**src/rtl/gcode_move_sequencer.sv**
```systemverilog
// Move sequencer: resolves G-code targets to absolute machine positions and drives
// per-axis step/dir pulses (independent rapid or Bresenham linear), plus pen and tool handshakes.
module gcode_move_sequencer #(
  parameter int COORD_W  = 14,
  parameter int STEP_DIV = 1000,
  parameter int INCH_MUL = 25
) (
  input  logic               clk,
  input  logic               rst_n,
  input  logic               cmd_valid,
  input  logic [4:0]         state_reg,
  input  logic [COORD_W-1:0] x_value,
  input  logic [COORD_W-1:0] y_value,
  input  logic               tool_ack,
  output logic               controller_ready,
  output logic               step_x,
  output logic               step_y,
  output logic               dir_x,
  output logic               dir_y,
  output logic               pen_up,
  output logic               tool_req,
  output logic [COORD_W-1:0] tool_num,
  output logic [COORD_W-1:0] pos_x,
  output logic [COORD_W-1:0] pos_y
);
  localparam int WI    = COORD_W + 6;
  localparam int EW    = COORD_W + 2;
  localparam int CNT_W = $clog2(STEP_DIV);
  localparam logic [CNT_W-1:0]     TICK_LAST  = CNT_W'(STEP_DIV - 1);
  localparam logic signed [WI-1:0] INCH_MUL_S = WI'(INCH_MUL);
  localparam logic signed [WI-1:0] POS_MAX    = WI'((1 << COORD_W) - 1);

  typedef enum logic [2:0] {S_IDLE, S_PLAN, S_DIR_SETUP, S_MOVE, S_TOOL} fsm_t;

  fsm_t                   fsm_reg, fsm_next;
  logic                   ready_reg, ack_reg;
  logic                   linear_reg, inches_reg, abs_reg, tool_reg;
  logic [COORD_W-1:0]     x_val_reg, y_val_reg;
  logic [CNT_W-1:0]       tick_cnt_reg;
  logic                   step_x_reg, step_y_reg, dir_x_reg, dir_y_reg;
  logic                   pen_up_reg, tool_req_reg;
  logic [COORD_W-1:0]     tool_num_reg, pos_x_reg, pos_y_reg;
  logic [COORD_W-1:0]     rem_x_reg, rem_y_reg, major_reg, minor_reg;
  logic                   x_major_reg;
  logic signed [EW-1:0]   err_reg;

  logic                   accept, tick, move_done, minor_step;
  logic                   step_x_d, step_y_d, x_major_w;
  logic [COORD_W-1:0]     tgt_x, tgt_y, dist_x, dist_y, major_w, minor_w;
  logic signed [EW-1:0]   err_dec, err_next;

  // Absolute values are unsigned; relative deltas are two's complement. Result clamped to the bed.
  function automatic logic [COORD_W-1:0] resolve(
    input logic [COORD_W-1:0] v,
    input logic [COORD_W-1:0] pos,
    input logic               absolute,
    input logic               inches
  );
    logic signed [WI-1:0] ext;
    logic signed [WI-1:0] scaled;
    logic signed [WI-1:0] t;
    ext    = absolute ? $signed({6'b0, v}) : $signed({{6{v[COORD_W-1]}}, v});
    scaled = inches ? ext * INCH_MUL_S : ext;
    t      = absolute ? scaled : $signed({6'b0, pos}) + scaled;
    if (t[WI-1]) return '0;
    if (t > POS_MAX) return POS_MAX[COORD_W-1:0];
    return t[COORD_W-1:0];
  endfunction

  always_comb begin
    fsm_next   = fsm_reg;
    accept     = cmd_valid && ready_reg;
    tgt_x      = resolve(x_val_reg, pos_x_reg, abs_reg, inches_reg);
    tgt_y      = resolve(y_val_reg, pos_y_reg, abs_reg, inches_reg);
    dist_x     = (tgt_x >= pos_x_reg) ? tgt_x - pos_x_reg : pos_x_reg - tgt_x;
    dist_y     = (tgt_y >= pos_y_reg) ? tgt_y - pos_y_reg : pos_y_reg - tgt_y;
    x_major_w  = (dist_x >= dist_y);
    major_w    = x_major_w ? dist_x : dist_y;
    minor_w    = x_major_w ? dist_y : dist_x;
    tick       = (tick_cnt_reg == TICK_LAST);
    move_done  = (rem_x_reg == '0) && (rem_y_reg == '0);
    err_dec    = err_reg - $signed({2'b0, minor_reg});
    err_next   = err_reg;
    minor_step = 1'b0;
    step_x_d   = 1'b0;
    step_y_d   = 1'b0;

    if (fsm_reg == S_MOVE && tick && !move_done) begin
      if (linear_reg) begin
        minor_step = err_dec[EW-1];
        err_next   = minor_step ? err_dec + $signed({2'b0, major_reg}) : err_dec;
        step_x_d   = x_major_reg | minor_step;
        step_y_d   = !x_major_reg | minor_step;
      end else begin
        step_x_d = (rem_x_reg != '0);
        step_y_d = (rem_y_reg != '0);
      end
    end

    case (fsm_reg)
      S_IDLE:      if (accept) fsm_next = S_PLAN;
      S_PLAN: begin
        if (tool_reg)                            fsm_next = S_TOOL;
        else if (dist_x == '0 && dist_y == '0)   fsm_next = S_IDLE;
        else                                     fsm_next = S_DIR_SETUP;
      end
      S_DIR_SETUP: if (tick) fsm_next = S_MOVE;
      S_MOVE:      if (move_done) fsm_next = S_IDLE;
      S_TOOL:      if (ack_reg) fsm_next = S_IDLE;
      default:     fsm_next = S_IDLE;
    endcase
  end

  always_ff @(posedge clk or negedge rst_n) begin
    if (!rst_n) fsm_reg <= S_IDLE;
    else        fsm_reg <= fsm_next;
  end

  always_ff @(posedge clk or negedge rst_n) begin
    if (!rst_n) begin
      ready_reg    <= 1'b1;
      ack_reg      <= 1'b0;
      linear_reg   <= 1'b0;
      inches_reg   <= 1'b0;
      abs_reg      <= 1'b0;
      tool_reg     <= 1'b0;
      x_val_reg    <= '0;
      y_val_reg    <= '0;
      tick_cnt_reg <= '0;
      step_x_reg   <= 1'b0;
      step_y_reg   <= 1'b0;
      dir_x_reg    <= 1'b0;
      dir_y_reg    <= 1'b0;
      pen_up_reg   <= 1'b0;
      tool_req_reg <= 1'b0;
      tool_num_reg <= '0;
      pos_x_reg    <= '0;
      pos_y_reg    <= '0;
      rem_x_reg    <= '0;
      rem_y_reg    <= '0;
      major_reg    <= '0;
      minor_reg    <= '0;
      x_major_reg  <= 1'b1;
      err_reg      <= '0;
    end else begin
      // Ready lags the state by one clock so upstream sees a clean registered handshake.
      ready_reg  <= (fsm_reg == S_IDLE) && !accept;
      ack_reg    <= tool_ack;
      step_x_reg <= step_x_d;
      step_y_reg <= step_y_d;

      if (fsm_reg == S_PLAN || tick)
        tick_cnt_reg <= '0;
      else if (fsm_reg == S_DIR_SETUP || fsm_reg == S_MOVE)
        tick_cnt_reg <= tick_cnt_reg + 1'b1;

      case (fsm_reg)
        S_IDLE: begin
          if (accept) begin
            linear_reg <= state_reg[0];
            inches_reg <= state_reg[1];
            abs_reg    <= state_reg[2];
            pen_up_reg <= state_reg[3];
            tool_reg   <= state_reg[4];
            x_val_reg  <= x_value;
            y_val_reg  <= y_value;
          end
        end
        S_PLAN: begin
          if (tool_reg) begin
            tool_num_reg <= x_val_reg;
            tool_req_reg <= 1'b1;
          end else begin
            dir_x_reg   <= (tgt_x >= pos_x_reg);
            dir_y_reg   <= (tgt_y >= pos_y_reg);
            rem_x_reg   <= dist_x;
            rem_y_reg   <= dist_y;
            x_major_reg <= x_major_w;
            major_reg   <= major_w;
            minor_reg   <= minor_w;
            err_reg     <= $signed({3'b0, major_w[COORD_W-1:1]});
          end
        end
        S_MOVE: begin
          if (step_x_d) begin
            pos_x_reg <= dir_x_reg ? pos_x_reg + 1'b1 : pos_x_reg - 1'b1;
            rem_x_reg <= rem_x_reg - 1'b1;
          end
          if (step_y_d) begin
            pos_y_reg <= dir_y_reg ? pos_y_reg + 1'b1 : pos_y_reg - 1'b1;
            rem_y_reg <= rem_y_reg - 1'b1;
          end
          err_reg <= err_next;
        end
        S_TOOL: if (ack_reg) tool_req_reg <= 1'b0;
        default: ;
      endcase
    end
  end

  assign controller_ready = ready_reg;
  assign step_x           = step_x_reg;
  assign step_y           = step_y_reg;
  assign dir_x            = dir_x_reg;
  assign dir_y            = dir_y_reg;
  assign pen_up           = pen_up_reg;
  assign tool_req         = tool_req_reg;
  assign tool_num         = tool_num_reg;
  assign pos_x            = pos_x_reg;
  assign pos_y            = pos_y_reg;

endmodule

```
**config.mk**
```make
export PLATFORM = asap7
export DESIGN_NAME = gcode_move_sequencer
export DESIGN_NICKNAME = d
export VERILOG_FILES = /design/src/rtl/gcode_move_sequencer.sv
export SDC_FILE = /design/constraint.sdc
export NUM_CORES = 1
export LEC_CHECK = 0
export BUFFER_PORTS_ARGS = -buffer_cell BUFx2_ASAP7_75t_R
export CORE_UTILIZATION = 55
export CORNER = TC
export CTS_BUF_LIST = BUFx2_ASAP7_75t_R BUFx4_ASAP7_75t_R BUFx8_ASAP7_75t_R
export CTS_CLUSTER_DIAMETER = 15
export CTS_CLUSTER_SIZE = 8
export DETAILED_ROUTE_END_ITERATION = 10
export GPL_ROUTABILITY_DRIVEN = 1
export PLACE_DENSITY = 0.8
export SLEW_MARGIN = 30
export SYNTH_ARGS = -nofsm -noshare
export SYNTH_HDL_FRONTEND = slang
export SYNTH_SLANG_ARGS = --single-unit
```
**constraint.sdc**
```tcl
# times in ps, capacitances in fF
create_clock -name clk -period 2690 [get_ports clk]
set_input_delay 134.5 -clock clk [delete_from_list [all_inputs] [get_ports clk]]
set_output_delay 134.5 -clock clk [all_outputs]
set_load 2 [all_outputs]
```
* Yosys cells after proc, flatten, opt, wreduce, memory -nomap -nowiden
Index checks and enable logic that the tools add are counted.
** Operators by class
- Magnitude comparators :: 5
- Mux-type cells :: 53
- Equality and inequality tests :: 15
- Bitwise operators :: 3
- $add $sub $neg :: 15
- Reduce and logical (&&, ||, !) cells :: 31
- $mul :: 2
** Operators with widths (number)
- 14-bit two-way mux :: 18
- 20-bit two-way mux :: 6
- 16-bit two-way mux :: 4
- 14-bit logical NOT :: 4
- 14-bit one-hot mux with 2 select lines :: 2
- 14-bit by 1-bit subtractor with 14-bit output, second input constant :: 4
- 14-bit subtractor :: 4
- 14-bit greater-or-equal comparator :: 3
- 15-bit by 20-bit adder with 20-bit output :: 2
- 20-bit by 15-bit > comparator with 1-bit output, second input constant :: 2
- 20-bit by 6-bit multiplier with 20-bit output, second input constant :: 2
- 16-bit one-hot mux with 2 select lines :: 1
- 14-bit by 1-bit adder with 14-bit output, second input constant :: 2
- 14-bit nonzero test :: 2
- 10-bit two-way mux :: 2
- 2-bit != test, second input constant :: 9
- 16-bit by 15-bit adder with 16-bit output :: 1
- 16-bit by 15-bit subtractor with 16-bit output :: 1
- 3-bit two-way mux :: 5
- 3-bit one-hot mux with 5 select lines :: 1
- 1-bit two-way mux :: 12
- 10-bit by 1-bit adder with 10-bit output, second input constant :: 1
- 10-bit == test, second input constant :: 1
- 2-bit AND reduction :: 5
- 15 further kinds :: 30
** Word-level totals
- Input port bits :: 37
- Bits in registers :: 168

* Logic depth before layout (Yosys ltp)
Gate-level depths: netlist of run 1.
- Depth after elaboration :: 17
- Gate-level depth with buffers :: 39
- Gate-level depth less buffers :: 33

* Worst setup path after synthesis of run 1
OpenSTA, ideal clock, no wires.
- Path kind :: register -> register
- Start point :: register inches_reg
- End point :: register minor_reg[12]
- Data arrival time :: 1279.6 ps
- Library setup time :: 19.9 ps
- Slack :: 1390.5 ps
- Stages on the path, launching flop included :: 39
- Path buffers :: 8
- Cells stage by stage :: DFFASRHQNx1 > BUFx2 > BUFx2 > BUFx2 > BUFx2 > BUFx2 > NOR2x1 > XNOR2x2 > FAx1 > FAx1 > FAx1 > INVx1 > FAx1 > INVx1 > FAx1 > OR2x2 > AO221x1 > AND4x1 > [3 not listed] > AOI211x1 > AO221x1 > OR3x1 > BUFx6f > OA21x2 > XNOR2x2 > AND5x1 > AOI221x1 > OA211x2 > AO221x1 > BUFx3 > XOR2x2 > OA211x2 > AND4x1 > AOI211x1 > BUFx3 > NAND2x1 > OA211x2
** Between the ends
- Word-level cells in the longest chain between the ends :: 12
- Elaborated cells on any way between the ends :: 30
** Ends and longest elaborated chain
- start, declared :: line 37 : logic linear_reg, inches_reg, abs_reg, tool_reg;
- start signal, assigned :: line 161 : inches_reg <= state_reg[1];
- 20-bit two-way mux :: line 63 : scaled = inches ? ext * INCH_MUL_S : ext;
- 15-bit by 20-bit adder with 20-bit output :: line 64 : t = absolute ? scaled : $signed({6'b0, pos}) + scaled;
- 20-bit two-way mux :: line 64
- 20-bit by 15-bit > comparator with 1-bit output :: line 66 : if (t > POS_MAX) return POS_MAX[COORD_W-1:0];
- 1-bit two-way mux (2 in a row) :: line 66
- 14-bit two-way mux :: line 67 : return t[COORD_W-1:0];
- 14-bit two-way mux :: line 66
- 14-bit subtractor (tied with other cells) :: line 75 : dist_x = (tgt_x >= pos_x_reg) ? tgt_x - pos_x_reg : pos_x_reg - tgt_x;
- 14-bit two-way mux, on equally long branches :: line 75, 76
- 14-bit greater-or-equal comparator :: line 77 : x_major_w = (dist_x >= dist_y);
- 14-bit two-way mux (*) :: line 79 : minor_w = x_major_w ? dist_y : dist_x;
- end signal, assigned :: line 180 : minor_reg <= minor_w;
- end, declared :: line 43 : logic [COORD_W-1:0] rem_x_reg, rem_y_reg, major_reg, minor_reg;
Mark *: on every way between the ends. The rest lies on a longest branch, timed or not. The select of a mux whose other input is x is not followed.
A chain may end at the register's enable or synchronous reset.

* Worst setup path in the final report of run 1
- Start point :: register y_val_reg[7]
- End point :: register minor_reg[1]
** Between the ends
- Word-level cells in the longest chain between the ends :: 14
- Elaborated cells on any way between the ends :: 18
** Ends and longest elaborated chain
- start, declared :: line 38 : logic [COORD_W-1:0] x_val_reg, y_val_reg;
- start signal, assigned :: line 166 : y_val_reg <= y_value;
- 20-bit two-way mux (*) :: line 62 : ext = absolute ? $signed({6'b0, v}) : $signed({{6{v[COORD_W-1]}}, v});
- 20-bit by 6-bit multiplier with 20-bit output :: line 63
- 20-bit two-way mux (*) :: line 63
- 15-bit by 20-bit adder with 20-bit output :: line 64
- 20-bit two-way mux (*) :: line 64
- 20-bit by 15-bit > comparator with 1-bit output :: line 66
- 1-bit two-way mux (2 in a row) :: line 66
- 14-bit two-way mux :: line 67
- 14-bit two-way mux (*) :: line 66
- 14-bit subtractor / 14-bit greater-or-equal comparator (equally long branches) :: line 76 : dist_y = (tgt_y >= pos_y_reg) ? tgt_y - pos_y_reg : pos_y_reg - tgt_y;
- 14-bit two-way mux (*) :: line 76
- 14-bit greater-or-equal comparator :: line 77
- 14-bit two-way mux (*) :: line 79
Marked as above.

==> flow_metrics.tcl, run 1 <==
set metrics [dict create \
    finalSetupViolations 0 \
    hold_class "register to register" \
    start_util 0.557 \
    fin_setup_tns_ps 0 \
    route.m4.wl_um 831 \
    synth_common_cells "AO21x1 (260), INVx1 (196), DFFASRHQNx1 (168), BUFx2 (165), OA21x2 (164)" \
    syn_area_um2 324 \
    crit_type "register to register" \
    hold_viol_final 0 \
    yosysMostFrequentCell "AO21x1" \
    first_iter_violations 692 \
    synth_top_cell_by_area "DFFASRHQNx1" \
    dieWidth_um 26.3 \
    worst_path_most_repeated_cell "INVx1" \
    cts_tree "done" \
    dr.pass1.iters 4 \
    crit_path_start_kind "register" \
    yosys_warnings 1 \
    routedLengthm2_um 2520 \
    rows 89 \
    async_reset_ff_frac 1.00 \
    status "completed" \
    routed_via_density 8.87 \
    die_area_um2 691 \
    drive_gt1_frac 0.326 \
    overflow 0 \
    grt_start_max_net_pins 94 \
    synth_cells 2656 \
    largest_reg_flops 16 \
    synth_cell_types 48 \
    layout_min_cycle_time_ps 1584 \
    crit_fanout 25 \
    synth_top_area_frac 0.196 \
    die_y_um 26.3 \
    ys_seq_area_frac 0.196 \
    dr_wl_m3_um 3940 \
    routed_wirelength_um 7480 \
    maxCapViolCount 0 \
    core_area_um2 583 \
    numCtsBuffers 17 \
    synthToLayoutAreaGrowth_pct 3.47 \
    pin_count 86 \
    ant_nets 0 \
    cts_hold_buf 0 \
    cp.arrival_ps 1647 \
    critPathBufInv 7 \
    finalCritPeriodShare 0.589 \
    end_kind "register" \
    tightest_slew_ps 217 \
    top_layer "M6" \
    postSynthAreaPerCell_um2 0.122 \
    cts_resized 0 \
    hold_ws_ps 61.3 \
    slew_violations 0 \
    crit_family "compound AO/OA/AOI/OAI gates" \
    nets 2840 \
    grt_pass1_vias 23000 \
    dp_hpwl_um 5660 \
    clock_skew_ps 7.75 \
    drt_drc_violations_left 0 \
    clock_latency_ps 74 \
    port-buffer-count 85 \
    cts_setup_buffers 0 \
    clock_path_buffers 2 \
    clock_sinks 168 \
    rsz0062_at_grt "false" \
    vias 26104 \
    wl_per_cell_um 2.54 \
    grt_use_total 0.127 \
    place_congestion 0.614 \
    clk_pin_slew_worst_paths_ps 20 \
    synth_flop_cell "DFFASRHQNx1" \
    synth_seq_cells 168 \
    relSlewSlack 0.323 \
    critPathMaxStageDelay_ps 114 \
    fmax_ghz 0.631 \
    cts-htree-levels 4 \
    root_buffer "BUFx8" \
    diodes 0 \
    ys_top_cells_by_area "DFFASRHQNx1 (20%), AO21x1 (7.0%), XNOR2x2 (6.4%)" \
    grt_pass1_wl_um 11600 \
    critPathSlowestCell "DFFASRHQNx1" \
    cp.required_ps 2753 \
]
-- layout make-up --
cell class              instances  area [µm²]
inverters                     208        9.27
clock inverters                11       0.904
tie cells                     168        7.35
flip-flops and latches        168        63.7
well taps                     178        5.19
multi-input cells            2080         236
repair buffers                109        9.91
clock buffers                  21        3.37
fillers                      2926         247
-- placed cells by master, fill, tap and decap left out, types with 77 or more instances in the layout --
cell,count
TIEHIx1,168
XNOR2x2,129
OA21x2,164
INVx1,196
AND4x1,77
BUFx2,87
NAND2x1,150
OR3x1,140
NOR2x1,128
AND2x2,144
AO21x1,260
AND3x1,132
DFFASRHQNx1,168
-- cell families after synthesis --
group	count (synthesis)	synth area share
AND/OR/NAND/NOR	955	0.275
AO/OA/AOI/OAI	832	0.307
buffers and inverters	407	0.0762
XOR/XNOR	173	0.0856
flip-flops	168	0.196
adder cells (fa/ha/maj)	120	0.0600
other	1	0.000135
-- metrics by stage --
stage          area [µm²]  utilization  cells  worst slack [ps]
2_1_floorplan         332            -   2823              1390
3_3_place_gp          329        0.564   2901              1144
3_5_place_dp          330        0.566   2907              1135
4_1_cts               334        0.573   2939              1130
5_1_grt               336        0.576   2943              1058
6_report              336        0.576   2943              1106
-- per-layer routing --
metal / global-route usage / up-vias
M6: 0 / 0
M2: 0.290 / 14478
M5: 0.0244 / 2
M7: 0 / -
M1: - / 9444
M4: 0.0238 / 196
M3: 0.275 / 1984
-- worst paths after layout --
| check | start | endpoint | slack [ps] | depth (start not counted) |
|---|---|---|---|---|
| max | y_val_reg[7] | minor_reg[1] | 1106 | 34 |
| min | rem_y_reg[5] | rem_y_reg[5] | 61 | 1 |
| max reg2reg | y_val_reg[7] | minor_reg[1] | 1106 | 34 |
| min reg2reg | rem_y_reg[5] | rem_y_reg[5] | 61 | 1 |
| max in group asynchronous | rst_n | tool_num[5] | 2452 | 4 |
| min in group asynchronous | rst_n | dir_y | 66 | 1 |
Power of run 1 is left out: the tool's default activity adds up to more than one toggle a clock period on the data nets, which glitch-free logic cannot reach.
==> run 2, diff against run 1 <==
Clock period 2690 ps to 1550 ps, I/O delays scaled along.
==> run 2 against run 1 <==
Compared with the run above:
- non-clock buffer count up 10
- clock skew down 1.3 ps
- die area unchanged
- critical path depth down 3
- flip-flop and latch count unchanged
- hold slack worse by 55 ps
- design area up 0.19%
- via count down 0.13%
- global-route usage up 0.17 points
- critical endpoint unchanged
- largest cell class unchanged
==> flow_metrics.tcl, run 2 (same netlist as run 1, synthesis figures left out) <==
set metrics [dict create \
    end_kind "register" \
    grt_pass1_vias 23126 \
    slew_violations 0 \
    layout_min_cycle_time_ps 1487 \
    route.m4.wl_um 844 \
    port-buffer-count 85 \
    overflow 0 \
    rows 89 \
    clk_pin_slew_worst_paths_ps 21 \
    worst-path-stages 31 \
    cp.arrival_ps 1539 \
    final_common_cell "AO21x1" \
    cts-htree-levels 4 \
    routed_via_density 8.83 \
    start_util 0.557 \
    hold_class "input port to asynchronous set/reset pin" \
    critPathMaxStageDelay_ps 114 \
    first_iter_violations 635 \
    cp.required_ps 1602 \
    grt_pass1_wl_um 11800 \
    relSlewSlack 0.266 \
    fin_cells 2953 \
    routed_wirelength_um 7580 \
    reg2reg_slack_ps 63 \
    ant_nets 0 \
    dr_wl_m3_um 3970 \
    reg2regPathDepth 31 \
    numCtsBuffers 17 \
    grt_use_total 0.128 \
    diodes 0 \
    layout_common_cells "AO21x1 (260), INVx1 (196), DFFASRHQNx1 (168), TIEHIx1 (168), OA21x2 (164)" \
    fillers 2946 \
    dp.cells 2918 \
    routedLengthm2_um 2560 \
    largest_reg_flops 16 \
    core_area_um2 583 \
    status "completed" \
    root_buffer "BUFx8" \
    crit_fanout 41 \
    place_congestion 0.621 \
    dr.pass1.iters 6 \
    drt_drc_violations_left 0 \
    finalCritPeriodShare 0.959 \
    worst_path_most_repeated_cell "INVx1" \
    clock_skew_ps 6.48 \
    cts_tree "done" \
    r2r-end "minor_reg[1]" \
    clock_latency_ps 73 \
    tightest_slew_ps 235 \
    vias 26069 \
    rsz0062_at_grt "false" \
    cts_resized 0 \
    fmax_ghz 0.672 \
    die_area_um2 691 \
    critPathSlowestCell "DFFASRHQNx1" \
    finalSetupViolations 0 \
    crit_type "register to register" \
    crit_family "compound AO/OA/AOI/OAI gates" \
    clock_sinks 168 \
    dieWidth_um 26.3 \
    synthToLayoutAreaGrowth_pct 3.66 \
    drive_gt1_frac 0.328 \
    maxCapViolCount 0 \
    cp-startpoint "y_val_reg[8]" \
    hold_viol_final 0 \
    wl_per_cell_um 2.57 \
    pin_count 86 \
    clock_path_buffers 2 \
    reg2reg_from "y_val_reg[8]" \
    grt_start_max_net_pins 75 \
    critPathBufInv 5 \
    die_y_um 26.3 \
    dp_hpwl_um 5770 \
    fin_setup_tns_ps 0 \
    crit_path_start_kind "register" \
    nets 2850 \
]
run 2: changes by cell type in the layout (fill, tap and decap cells not counted):
cell | before | now
BUFx16f | 2 | 1
BUFx2 | 87 | 86
BUFx24 | 2 | 1
BUFx3 | 13 | 26
BUFx6f | 7 | 5
BUFx8 | 18 | 19
CKINVDCx5p33 | 0 | 1
INVx3 | 5 | 1
INVx4 | 1 | 2
INVx5 | 1 | 3
INVx6 | 2 | 3
run 2: layer usage:
| metal | global-route usage | up-vias | share of wire |
|---|---|---|---|
| M1 | - | 9464 | - |
| M2 | 0.289 | 14405 | 0.34 |
| M3 | 0.278 | 2005 | 0.52 |
| M4 | 0.0251 | 191 | 0.11 |
| M5 | 0.0290 | 4 | 0.027 |
| M6 | 0 | 0 | 0.00026 |
| M7 | 0 | - | 0 |
run 2: area by class of cell:
type / instances / area (µm²) / share of cell area
clock buffer: 20 / 3.40 / 0.0101
sequential: 168 / 63.7 / 0.189
tie: 168 / 7.35 / 0.0219
multi-input combinational: 2080 / 236 / 0.702
timing repair buffer: 119 / 10.1 / 0.0300
tap: 178 / 5.19 / 0.0154
clock inverter: 12 / 1.34 / 0.00399
inverter: 208 / 9.27 / 0.0276
run 2: worst max path at each step:
stage               slack (ps)             to
floorplan                  250  minor_reg[12]
global placement           133   minor_reg[1]
detailed placement         104   minor_reg[1]
CTS                         99   minor_reg[1]
global route                13   minor_reg[1]
finish                      63   minor_reg[1]
run 2: what timing repair did:
item,CTS,global route
hold endpoints to repair,0,1
endpoints found under the setup margin,0,0
setup buffers,0,0
hold buffers,0,1
run 2: stage by stage:
| stage | instance area, µm² | util | hold WS, ps | setup WS, ps |
|---|---|---|---|---|
| finish | 336 | 0.577 | 6.44 | 62.8 |
| floorplan | 332 | - | 50.8 | 250 |
| global placement | 330 | 0.566 | 59.0 | 133 |
| CTS | 336 | 0.576 | 0.936 | 99.1 |
| global route | 336 | 0.577 | 3.02 | 12.8 |
| detailed placement | 331 | 0.568 | 60.9 | 104 |
Power of run 2 is left out for the same reason.
==> run 3, diff against run 2 <==
Settings changed: PLACE_DENSITY 0.8 to 0.83.
Clock period 1550 ps to 1300 ps, I/O delays scaled along.
==> run 3 against run 2 <==
Compared with the run above:
- flip-flop and latch count unchanged
- first-iteration DRC count grew 14%
- via count up 1.6%
- count of clock-buffer cells in the layout is 2 lower
- die area did not move
- cell count increased by 1.8%
- design area is 1.6% higher
- non-clock buffer count up 52
- register-to-register slack worse by 36 ps
==> flow_metrics.tcl, run 3 (same netlist as run 1, synthesis figures left out) <==
set metrics [dict create \
    critPathSlowestCell "DFFASRHQNx1" \
    drive_gt1_frac 0.342 \
    rows 89 \
    cts-htree-levels 4 \
    largest_reg_flops 16 \
    cp.arrival_ps 1338 \
    root_buffer "BUFx8" \
    routed_wirelength_um 7600 \
    core_area_um2 583 \
    dp_hpwl_um 5850 \
    place_congestion 0.656 \
    dp.cells 2955 \
    first_iter_violations 725 \
    grt_pass1_vias 23381 \
    grt_use_total 0.129 \
    synthToLayoutAreaGrowth_pct 5.36 \
    grt_pass1_wl_um 11800 \
    die_area_um2 691 \
    fmax_ghz 0.785 \
    dr.pass1.iters 5 \
    reg2reg_from "x_val_reg[0]" \
    finalSetupViolations 0 \
    port-buffer-count 85 \
    finalCritPeriodShare 0.980 \
    hold_class "input port to asynchronous set/reset pin" \
    maxCapViolCount 0 \
    tightest_slew_ps 207 \
    end_kind "register" \
    critPathMaxStageDelay_ps 66 \
    crit_type "register to register" \
    crit_fanout 29 \
    cts_tree "done" \
    fillers 2829 \
    clock_latency_ps 72 \
    hold_viol_final 0 \
    crit_path_start_kind "register" \
    start_util 0.557 \
    dieWidth_um 26.3 \
    final_common_cell "AO21x1" \
    clock_path_buffers 2 \
    multi_input_area_um2 236 \
    regArea_um2 63.7 \
    slew_violations 0 \
    relSlewSlack 0.354 \
    fin_cells 3005 \
    final_area_um2 342 \
    numCtsBuffers 17 \
    cp-startpoint "x_val_reg[0]" \
    layout_min_cycle_time_ps 1273 \
    status "completed" \
    routed_via_density 8.81 \
    clock_skew_ps 6.02 \
    route.m4.wl_um 930 \
    placed_area_um2 334 \
    clk_pin_slew_worst_paths_ps 21 \
    dr_wl_m3_um 4040 \
    diodes 0 \
    worst_path_most_repeated_cell "FAx1" \
    grt_start_max_net_pins 71 \
    ant_nets 0 \
    drt_drc_violations_left 0 \
    overflow 0 \
    die_y_um 26.3 \
    nets 2902 \
    final_util 0.586 \
    pin_count 86 \
    layout_common_cells "AO21x1 (260), INVx1 (196), DFFASRHQNx1 (168), TIEHIx1 (168), OA21x2 (164)" \
    wl_per_cell_um 2.53 \
    routedLengthm2_um 2370 \
    vias 26474 \
    cp.required_ps 1365 \
    clock_sinks 168 \
]
[run 3: changes by cell type in the layout (fill, tap and decap cells not counted), sizes merged]
cell     delta
INV         -1
BUF        +50
CKINVDC     +3
[run 3: worst max-delay path, delay by kind of cell (launching register included)]
family,cells,cell delay [ps]
AND/OR/NAND/NOR,10,334
AO/OA/AOI/OAI,11,407
adder cells (fa/ha/maj),8,301
buffers and inverters,5,144
flip-flops,1,66
[run 3: timing repair]
item	CTS	global route
setup endpoints to repair	10	35
hold buffers	2	0
pin swaps	0	7
setup buffers	2	11
resized for setup	1	10
hold endpoints to repair	2	0
[run 3: worst paths after layout]
kind | depth (start not counted) | slack [ps] | to
worst max register to register | 34 | 27 | major_reg[7]
min in group clk | 2 | 11 | ack_reg
worst min register to register | 1 | 61 | rem_y_reg[5]
worst min-delay path | 2 | 8 | y_val_reg[7]
worst max-delay path | 34 | 27 | major_reg[7]
max in group asynchronous | 4 | 1086 | x_major_reg
[run 3: cell type report]
type | count | share of cell area
flip-flops and latches | 168 | 0.186
multi-input cells | 2080 | 0.690
inverters | 208 | 0.0271
tie cells | 168 | 0.0215
clock inverters | 14 | 0.00636
clock buffers | 18 | 0.00922
repair buffers | 171 | 0.0437
well taps | 178 | 0.0152
[run 3: through the flow]
stage / setup TNS, ps / setup WS, ps / hold slack [ps]
6_report: 0 / 26.6 / 7.73
5_1_grt: -9.67 / -2.84 / 3.65
4_1_cts: 0 / 0.388 / 4.78
3_5_place_dp: -33.2 / -12.2 / 60.5
3_3_place_gp: 0 / 13.9 / 59.6
2_1_floorplan: 0 / 0.489 / 38.3
[run 3: layer usage]
layer,GRT usage,up-vias,share of wire
M3,0.280,2137,0.53
M7,0,-,0
M1,-,9569,-
M5,0.0342,0,0.034
M4,0.0294,229,0.12
M2,0.280,14539,0.31
M6,0,0,0
Power of run 3 is left out for the same reason.
